[src/rtl/timer_countdown_core.sv]
// Countdown timer core: holds a BCD MM:SS value and counts it down once per
// clk1hz enable pulse under load / start-stop control, flagging expiry at 00:00.
module timer_countdown_core (
    input  logic       C50,
    input  logic       rst,
    input  logic       clk1hz,
    input  logic       load,
    input  logic       start_stop,
    input  logic [3:0] set_mt,
    input  logic [3:0] set_mo,
    input  logic [3:0] set_st,
    input  logic [3:0] set_so,
    output logic [3:0] mt,
    output logic [3:0] mo,
    output logic [3:0] st,
    output logic [3:0] so,
    output logic       running,
    output logic       done,
    output logic       expired
);

    localparam logic [1:0] IDLE  = 2'd0;
    localparam logic [1:0] RUN   = 2'd1;
    localparam logic [1:0] PAUSE = 2'd2;
    localparam logic [1:0] DONE  = 2'd3;

    logic [1:0] state;
    logic [3:0] san_mt, san_mo, san_st, san_so;
    logic [3:0] dec_mt, dec_mo, dec_st, dec_so;
    logic       is_zero;
    logic       is_one;

    // Clamp presets so the digit registers can never hold a non-BCD value.
    always_comb begin
        san_mt = (set_mt > 4'd9) ? 4'd9 : set_mt;
        san_mo = (set_mo > 4'd9) ? 4'd9 : set_mo;
        san_st = (set_st > 4'd5) ? 4'd5 : set_st;
        san_so = (set_so > 4'd9) ? 4'd9 : set_so;
    end

    assign is_zero = (mt == 4'd0) && (mo == 4'd0) && (st == 4'd0) && (so == 4'd0);
    assign is_one  = (mt == 4'd0) && (mo == 4'd0) && (st == 4'd0) && (so == 4'd1);

    // One-second decrement with borrow; only used when the value is non-zero.
    always_comb begin
        dec_mt = mt;
        dec_mo = mo;
        dec_st = st;
        dec_so = so;
        if (so != 4'd0) begin
            dec_so = so - 4'd1;
        end else begin
            dec_so = 4'd9;
            if (st != 4'd0) begin
                dec_st = st - 4'd1;
            end else begin
                dec_st = 4'd5;
                if (mo != 4'd0) begin
                    dec_mo = mo - 4'd1;
                end else begin
                    dec_mo = 4'd9;
                    dec_mt = mt - 4'd1;
                end
            end
        end
    end

    always_ff @(posedge C50) begin
        expired <= 1'b0;
        if (rst) begin
            state <= IDLE;
            mt    <= 4'd0;
            mo    <= 4'd0;
            st    <= 4'd0;
            so    <= 4'd0;
        end else if (load) begin
            state <= IDLE;
            mt    <= san_mt;
            mo    <= san_mo;
            st    <= san_st;
            so    <= san_so;
        end else if (start_stop) begin
            case (state)
                IDLE:    if (!is_zero) state <= RUN;
                RUN:     state <= PAUSE;
                PAUSE:   state <= RUN;
                default: state <= IDLE;
            endcase
        end else if (clk1hz && (state == RUN) && !is_zero) begin
            mt <= dec_mt;
            mo <= dec_mo;
            st <= dec_st;
            so <= dec_so;
            if (is_one) begin
                state   <= DONE;
                expired <= 1'b1;
            end
        end
    end

    assign running = (state == RUN);
    assign done    = (state == DONE);

endmodule

[config.mk]
export PLATFORM = asap7
export DESIGN_NAME = timer_countdown_core
export DESIGN_NICKNAME = d
export VERILOG_FILES = /design/src/rtl/timer_countdown_core.sv
export SDC_FILE = /design/constraint.sdc
export NUM_CORES = 1
export LEC_CHECK = 0
export BUFFER_PORTS_ARGS = -buffer_cell BUFx4_ASAP7_75t_R
export CAP_MARGIN = 10
export CORE_ASPECT_RATIO = 1.2
export CORE_UTILIZATION = 50
export CORNER = TC
export CTS_BUF_LIST = BUFx16f_ASAP7_75t_R
export CTS_CLUSTER_DIAMETER = 15
export DETAILED_ROUTE_END_ITERATION = 10
export GPL_TIMING_DRIVEN = 1
export HOLD_SLACK_MARGIN = 6.0
export PLACE_DENSITY = 0.77
export SLEW_MARGIN = 15
export SYNTH_ARGS = -nofsm -noshare
export SYNTH_HDL_FRONTEND = slang
export SYNTH_SLANG_ARGS = --single-unit
[constraint.sdc]
# times in ps, capacitances in fF
create_clock -name C50 -period 350 [get_ports C50]
set_input_delay 0 -clock C50 [delete_from_list [all_inputs] [get_ports C50]]
set_output_delay 0 -clock C50 [all_outputs]
set_load 1 [all_outputs]
==> reports/results.tsv, run 1 <==
metric	value	unit
syn_nets	187	
cp_slowest_stage_delay	70	ps
clock_sink_count	19	
p_leak	21.85	nW
syn_avg_cell_area	0.1169	um2
crit_fanout	6	
path_class	reg2reg	
post-route-util	0.6923	
viasPerCell	6.389	
setup_violations	0	
ys_ff_latch	19	
layout.nets	226	
via_count	1610	
initial_core_util	0.5332	
cp-start-kind	flip-flop	
cts_buffers	3	
cts-root-buf	BUFx16f	
p_per_area	8667	mW/mm2
grt_pass1_wl	654	um
ys_warn_count	1	
crit_chain	AND4x2 -> AND5x1 -> AND2x2 -> XNOR2x2 -> OA211x2	
design.die.area	67.83	um2
drtAntennaViolNets	0	
max_freq	3737	MHz
n_antenna_cell	0	
postCtsSetupRepairBufs	0	
hold_class	in2reg	
grt-ovfl-total	0	
grt_usage	0.07408	
routed_wl	393	um
final_cell_mix	BUFx4, INVx1, DFFHQNx1, NAND2x1	
clk_latency	37	ps
wl_per_cell	1.560	um
synth-async-reset-ratio	0	
crit_required	382	ps
first_pass_iters	5	
synth_flop_cell	DFFHQNx1	
critPathSlowestCell	DFFHQNx1	
htreeDepth	1	
gp_congestion	0.4928	
status	finished, final reports clean	
drcViolationCount	0	
dp_hpwl	312.2	um
final_common_cell	BUFx4	
crit_arrival	299	ps
wl_m2	135	um
grt_start_max_net_pins	25	
io_pins	40	
cp-end-kind	flip-flop	
layout-drive-gt1-share	0.4118	
max_cap_violations	0	
grt_pass1_vias	1575	
hold_viol	0	
slew_violations	0	
core	36.39	um2
holdBufCountCts	3	
synth-seq-area-share	0.2855	
cts_resized	0	
io_buffers	39	
cts_tree	done	
m3_length	190	um
dr_wl_m4	38	um
clkTransAtPathRegs	11	ps
cts_buffer_depth	2	
die_width	7.687	um
fill_cells	211	
drt_iter0_markers	27	
die_y	8.824	um
synthCells	166	
max_slew_margin	0.7111	
rows	24	
min_period_over_period	0.7645	
syn-cell-area	19.41	um2
worst_slew_pin_slew	92.45	ps
ys_types	29	
fin_worst_skew	2.221	ps
period_minus_slack	267.6	ps
area_growth	29.83	%
finalSetupTns	0	ps
rsz0062_at_grt	no	
max-vdd-ir-drop	0.008783	V
==> worst paths after layout <==
check,from,to,slack (ps),cells after the start
min reg2reg,mo[3],mo[3],65,1
max,so[1],st[0],82,5
min,clk1hz,expired,10,3
max reg2reg,so[1],st[0],82,5
==> synth_stat cells, types with 2 or more instances <==
master    count  share of area
AND2x2        6          0.027
AND3x1       10          0.045
AND4x1        5          0.026
AND4x2        3          0.018
AND5x1        2          0.012
AO21x1        7          0.032
AOI21x1       5          0.030
BUFx2         4          0.015
BUFx6f        3          0.023
DFFHQNx1     19           0.29
INVx1        28          0.063
NAND2x1      15          0.068
NAND3x1       2          0.017
NOR2x1        4          0.018
OA211x2      11          0.066
OA21x2       11          0.058
OAI21x1       5          0.030
OR3x1        10          0.045
OR4x1         3          0.016
XNOR2x2       2          0.017
XOR2x2        3          0.025
==> report_power, final <==
| part | leakage (nW) | switching (mW) | internal [mW] |
|---|---|---|---|
| registers | 4.28 | 0.00678 | 0.0699 |
| clock network | 1.56 | 0.0254 | 0.0599 |
| logic | 16.0 | 0.0246 | 0.0317 |
| total | 21.9 | 0.0568 | 0.162 |
==> metrics by stage <==
| stage | total power [mW] | area (um2) | cells | worst slack, ps | hold slack, ps |
|---|---|---|---|---|---|
| 2_1_floorplan | 0.1184 | 19.41 | 166 | 92.32 | -4.307 |
| 3_3_place_gp | 0.1332 | 23.97 | 245 | 87.29 | 24.23 |
| 3_5_place_dp | 0.1340 | 23.97 | 245 | 80.05 | 24.26 |
| 4_1_cts | 0.2190 | 25.19 | 252 | 83.13 | 8.905 |
| 5_1_grt | 0.2236 | 25.19 | 252 | 77.09 | 9.893 |
| 6_report | 0.2184 | 25.19 | 252 | 82.43 | 9.978 |
==> sequential cells by signal, summed over array words and instances (netlist names) <==
register / flops
mo: 4
mt: 4
so: 4
st: 4
state: 2
expired: 1
==> metal layers <==
metal,share of wire,vias to the layer above,global-route usage
M1,-,652,-
M2,0.34,838,0.1464
M3,0.48,93,0.1502
M4,0.097,27,0.02762
M5,0.074,0,0.03465
M6,0,0,0
M7,0,-,0
==> area by class of cell <==
class                      count  area, um2  area share
multi-input combinational    111      11.82      0.4693
sequential                    19      5.540      0.2199
timing repair buffer          42      4.199      0.1667
tap                           48      1.400     0.05556
inverter                      28      1.225     0.04861
clock buffer                   3     0.9623     0.03819
clock inverter                 1    0.04374    0.001736
==> kinds of logic (layout without fill, tap and decap cells) <==
kind of cell              count (synthesis)  after routing  synth area share
AOI/OAI and AO/OA                        45             45            0.2720
and+or+nand+nor                          61             61            0.2960
DFF                                      19             19            0.2855
buffers and inverters                    36             74            0.1052
xor gates and xnor gates                  5              5           0.04132
==> worst max-delay path: cells and delay by family, from the launching register on <==
family	cells	cell delay, ps
flops	1	70
compound gates	1	30
simple gates	3	126
xor+xnor	1	35
(Power assumes the default switching activity.)
==> run 2: changes to the inputs <==
==> constraint.sdc (replaced) <==
# times in ps, capacitances in fF
create_clock -name C50 -period 260 [get_ports C50]
set_input_delay 0 -clock C50 [delete_from_list [all_inputs] [get_ports C50]]
set_output_delay 0 -clock C50 [all_outputs]
set_load 1 [all_outputs]
==> run 2 against run 1 <==
  * Count of clock-buffer cells in the layout is the same
  * Setup slack worse by 67 ps
  * Maximum frequency up 9.4%
  * Non-clock buffer count grew 18
  * Sequential power rose by 27%
  * Routed wire length grew 11%
  * Combinational power rose by 64%
  * First-iteration DRC count shrank 41%
  * Critical endpoint unchanged
  * Largest power group unchanged
  * Highest routed layer unchanged
==> reports/results.tsv, run 2 (synthesis results as in run 1) <==
metric	value	unit	change
status	finished, final reports clean		
p_sw	79.41	uW	+40%
viasPerCell	6.226		-2.6%
grt-ovfl-total	0		unchanged
finalSetupTns	0	ps	unchanged
hold_class	in2reg		
first_pass_iters	3		-2
clock_sink_count	19		unchanged
fill_cells	202		-4.3%
final_cell_mix	BUFx4, INVx1, DFFHQNx1, BUFx3, NAND2x1		
rows	24		unchanged
p_per_area	11390	mW/mm2	+31%
max_slew_margin	0.7236		+0.01255
via_count	1681		+4.4%
cts_resized	0		unchanged
core	36.39	um2	unchanged
cp-end-kind	flip-flop		
design.die.area	67.83	um2	unchanged
final_common_cell	BUFx4		
cts_buffer_depth	2		unchanged
io_buffers	39		unchanged
routed_wl	436	um	+11%
hold_end	expired		
setup_violations	0		unchanged
grt_usage	0.08194		+0.007855
dp_hpwl	357.8	um	+15%
clkTransAtPathRegs	10	ps	about the same
layout-drive-gt1-share	0.4595		+0.04769
die_width	7.687	um	unchanged
drt_iter0_markers	16		-41%
swShare	0.2604		+0.0002916
drcViolationCount	0		unchanged
r2r-start	so[0]		
stdcell_count	270		+7.1%
hold_viol	0		unchanged
slew_violations	0		unchanged
layout.nets	244		+8.0%
fin_worst_skew	1.900	ps	-0.3213 ps
r2r_cells	5		unchanged
period_minus_slack	244.6	ps	-22.96 ps
max-vdd-ir-drop	0.006958	V	-21%
hold_start	clk1hz		
cts_tree	done		
crit_fanout	4		-2
drtAntennaViolNets	0		unchanged
dp_cells	263		+7.3%
grt_pass1_wl	723	um	+11%
io_pins	40		unchanged
clk_latency	37	ps	about the same
r2r_end	st[0]		
initial_core_util	0.5332		unchanged
gp_congestion	0.4875		-1.1%
grt_pass1_vias	1728		+9.7%
n_antenna_cell	0		unchanged
holdPathStages	3		unchanged
reg2reg_slack	15	ps	-67 ps
crit_arrival	275	ps	-24 ps
cts-root-buf	BUFx16f		
max_freq	4088	MHz	+9.4%
cp-start-kind	flip-flop		
crit_required	290	ps	-91 ps
htreeDepth	1		unchanged
p_clk_frac	0.377		-0.014
rsz0062_at_grt	no		
final_area	26.77	um2	+6.3%
cts_buffers	3		unchanged
area_growth	37.94	%	
wl_per_cell	1.615	um	+3.5%
max_cap_violations	0		unchanged
intPower	225.5	uW	+40%
p_leak	24.20	nW	+11%
worst_slew_pin_slew	88.43	ps	-4.016 ps
dpl_cell_area	25.54	um2	+6.6%
comb_power_share	0.302		+0.044
path_class	reg2reg		
die_y	8.824	um	unchanged
p_seq_frac	0.320		-0.031
min_period_over_period	0.9408		+0.1763
grt_start_max_net_pins	24		-4.0%
## run 2: cell count changes in the layout (fill, tap and decap cells not counted), sizes merged
cell | before | now
BUF | 45 | 63
## run 2: power groups by stage
stage	combinational (mW)	sequential [mW]	clock, mW
final	0.0922	0.0977	0.115
after global placement	0.0900	0.0994	0
after floorplan	0.0566	0.103	0
after global routing	0.0960	0.0981	0.117
after CTS	0.0923	0.0978	0.116
after detailed placement	0.0912	0.0995	0
## run 2: worst max-delay path, cell delays in order, from the launching register on
cell      delay, ps
DFFHQNx1         56
AND4x2           43
AND5x1           47
AND2x2           27
XNOR2x2          35
OA211x2          30
## run 2: final cells by class
| class | count | area [um2] | area share |
|---|---|---|---|
| Inverter | 28 | 1.225 | 0.04575 |
| Multi-Input combinational cell | 111 | 11.82 | 0.4417 |
| Timing Repair Buffer | 60 | 5.774 | 0.2157 |
| Clock inverter | 1 | 0.04374 | 0.001634 |
| Sequential cell | 19 | 5.540 | 0.2070 |
| Clock buffer | 3 | 0.9623 | 0.03595 |
| Tap cell | 48 | 1.400 | 0.05229 |
## run 2: worst max path at each step
stage | from | endpoint
after CTS | so[0] | st[0]
after detailed placement | st[3] | so[0]
after global placement | so[0] | st[0]
after floorplan | so[3] | st[0]
final | so[0] | st[0]
after global routing | so[0] | st[0]
## run 2: metal layers
metal	up-vias	track usage	routed length, um	share of wire
M5	0	0.03775	28	0.064
M4	30	0.02149	28	0.064
M6	0	0	0	0
M3	85	0.1735	225	0.52
M1	688	-	-	-
M7	-	0	0	0
M2	878	0.1615	154	0.35
## run 2: through the flow
| stage | util | hold slack, ps | setup slack, ps | power [mW] |
|---|---|---|---|---|
| 2_1_floorplan | - | -4.307 | 2.321 | 0.1594 |
| 3_3_place_gp | 0.7019 | 24.62 | 19.81 | 0.1894 |
| 3_5_place_dp | 0.7019 | 24.66 | 17.47 | 0.1907 |
| 4_1_cts | 0.7356 | 9.148 | 16.05 | 0.3057 |
| 5_1_grt | 0.7356 | 10.51 | 10.16 | 0.3115 |
| 6_report | 0.7356 | 9.374 | 15.39 | 0.3049 |
## run 2: what timing repair did
| item | CTS | global route |
|---|---|---|
| setup buffers | 0 | 0 |
| hold buffers | 3 | 0 |
| endpoints found under the hold margin | 5 | 0 |
==> run 3: changes to the inputs <==
--- a/config.mk
+++ b/config.mk
@@ -7,7 +7,7 @@
 export LEC_CHECK = 0
 export BUFFER_PORTS_ARGS = -buffer_cell BUFx4_ASAP7_75t_R
 export CAP_MARGIN = 10
-export CORE_ASPECT_RATIO = 1.2
+export CORE_ASPECT_RATIO = 1.75
 export CORE_UTILIZATION = 50
 export CORNER = TC
 export CTS_BUF_LIST = BUFx16f_ASAP7_75t_R
==> constraint.sdc (replaced) <==
# times in ps, capacitances in fF
create_clock -name C50 -period 260 [get_ports C50]
set_input_delay 26 -clock C50 [delete_from_list [all_inputs] [get_ports C50]]
set_output_delay 26 -clock C50 [all_outputs]
set_load 1 [all_outputs]
==> run 3 against run 2 <==
  * First-iteration DRC count rose to 3.4 times the previous value
  * Maximum frequency down 0.69%
  * Setup slack worse by 1.7 ps
  * Clock power about the same
  * Count of clock-buffer cells in the layout unchanged
  * Worst hold slack better by 1.9 ps
  * Sequential cell count unchanged
  * Sequential power about the same
  * Global-route usage up 0.21 points
  * Power down 0.65%
  * Cell area down 0.16%
  * Critical path depth up 1
==> reports/results.tsv, run 3 (synthesis results as in run 1) <==
metric	value	unit	change
reg2reg_slack	14	ps	-2 ps
gp_congestion	0.5421		+11%
final_cell_mix	BUFx4, INVx1, DFFHQNx1, BUFx3, NAND2x1		
postCtsSetupRepairBufs	0		unchanged
cp_slowest_stage_delay	61	ps	+5 ps
critical-path-top-delay-family	compound AO/OA/AOI/OAI gates		
path_class	reg2reg		
die_width	6.709	um	-13%
rows	30		+25%
n_antenna_cell	0		unchanged
via_count	1739		+3.5%
design.die.area	68.71	um2	+1.3%
htreeDepth	1		unchanged
cp-start-kind	flip-flop		
grt_pass1_wl	723	um	unchanged
core	37.62	um2	+3.4%
grt-ovfl-total	0		unchanged
seqCellArea	5.540	um2	unchanged
cp-end-kind	flip-flop		
status	finished, final reports clean		
crit_buf_inv	1		+1
post-route-util	0.7105		-0.02511
final_common_cell	BUFx4		
finalSetupTns	0	ps	unchanged
crit_fanout	7		+3
critPathSlowestCell	DFFHQNx1		
hold_class	in2reg		
hold_viol	0		unchanged
cts_buffer_depth	2		unchanged
grt_usage	0.08406		+0.002127
clock_sink_count	19		unchanged
clk_latency	36	ps	about the same
fill_cells	233		+15%
grt.m4_usage	0.02481		+0.003324
min_period_over_period	0.9474		+0.006563
fin_worst_skew	1.625	ps	-0.2746 ps
layout.nets	239		-2.0%
max_slew_margin	0.7140		-0.009613
max_freq	4060	MHz	-0.69%
rsz0062_at_grt	no		
holdBufCountCts	0		-3
dp_hpwl	372.2	um	+4.0%
r2r-start	mo[3]		
initial_core_util	0.5159		-0.01735
p_per_area	11340	mW/mm2	-0.49%
drcViolationCount	0		unchanged
period_minus_slack	246.3	ps	+1.706 ps
cts_buffers	3		unchanged
crit_arrival	277	ps	+2 ps
first_pass_iters	3		unchanged
crit_required	291	ps	about the same
cts_resized	0		unchanged
clkTransAtPathRegs	10	ps	about the same
critPathLaunch	mo[3]		
drt_iter0_markers	55		+39
routed_wl	452	um	+3.7%
die_y	10.24	um	+16%
layout-drive-gt1-share	0.4470		-0.01245
grt_start_max_net_pins	24		unchanged
hold_start	rst		
max_cap_violations	0		unchanged
top_usage_layer	M3		
io_pins	40		unchanged
viasPerCell	6.278		+0.84%
area_growth	37.72	%	
drtAntennaViolNets	0		unchanged
wl_per_cell	1.632	um	+1.0%
slew_violations	0		unchanged
post-place-ws	13.03	ps	-4.437 ps
grt_pass1_vias	1729		+0.058%
use_m3	0.1982		+0.02464
use_m2	0.1432		-0.01832
crit_chain	AND4x1 -> BUFx3 -> NAND2x1 -> AO31x2 -> AO21x1 -> OA211x2		
p_leak	23.76	nW	-1.8%
multi_input_area	11.82	um2	unchanged
cts_tree	done		
setup_violations	0		unchanged
io_buffers	39		unchanged
max-vdd-ir-drop	0.005861	V	-16%
worst_slew_pin_slew	91.51	ps	+3.076 ps
timing.final.ws_setup	13.68	ps	-1.706 ps
cts-root-buf	BUFx16f		
==> run 3: cell count changes in the layout (fill, tap and decap cells not counted) <==
cell	previous run	this run
BUFx2	3	0
BUFx3	18	16
==> run 3: report_power, final <==
group / leakage, nW / switching (mW) / total [mW] / internal, mW
Clock: 1.56 / 0.0345 / 0.115 / 0.0806
Sequential: 4.28 / 0.00372 / 0.0979 / 0.0941
Combinational: 17.9 / 0.0410 / 0.0900 / 0.0490
Total: 23.8 / 0.0792 / 0.303 / 0.224
==> run 3: worst register-to-register path, delay by kind of cell, from the launching register on <==
family / cells / stage delay (ps)
buffers and inverters: 1 / 28
and+or+nand+nor: 2 / 60
AOI/OAI and AO/OA: 3 / 93
DFF: 1 / 61
==> run 3: metal layers <==
metal	wire, um	up-vias
M1	-	678
M3	260	116
M7	0	-
M2	127	917
M4	38	28
M6	0	0
M5	25	0
==> run 3: worst paths after layout <==
| path | to | depth (start not counted) |
|---|---|---|
| worst max-delay path | mo[0] | 6 |
| worst min-delay path | st[2] | 2 |
| worst min register to register | mo[3] | 1 |
| worst max register to register | mo[0] | 6 |
==> run 3: final cells by class <==
cell class	instances	share of cell area
clock buffer	3	0.03601
sequential	19	0.2073
inverter	28	0.04583
tap	60	0.06547
timing repair buffer	55	0.2013
clock inverter	1	0.001637
multi-input combinational	111	0.4424
==> run 3: metrics by stage <==
| stage | power [mW] | hold WS, ps | area [um2] | instances |
|---|---|---|---|---|
| final | 0.3029 | 11.31 | 26.73 | 277 |
| after global routing | 0.3094 | 13.14 | 26.73 | 277 |
| after CTS | 0.3040 | 11.63 | 26.73 | 277 |
| after detailed placement | 0.1896 | 51.16 | 25.72 | 273 |
| after global placement | 0.1881 | 51.10 | 25.72 | 273 |
| after floorplan | 0.1594 | 21.69 | 19.41 | 166 |
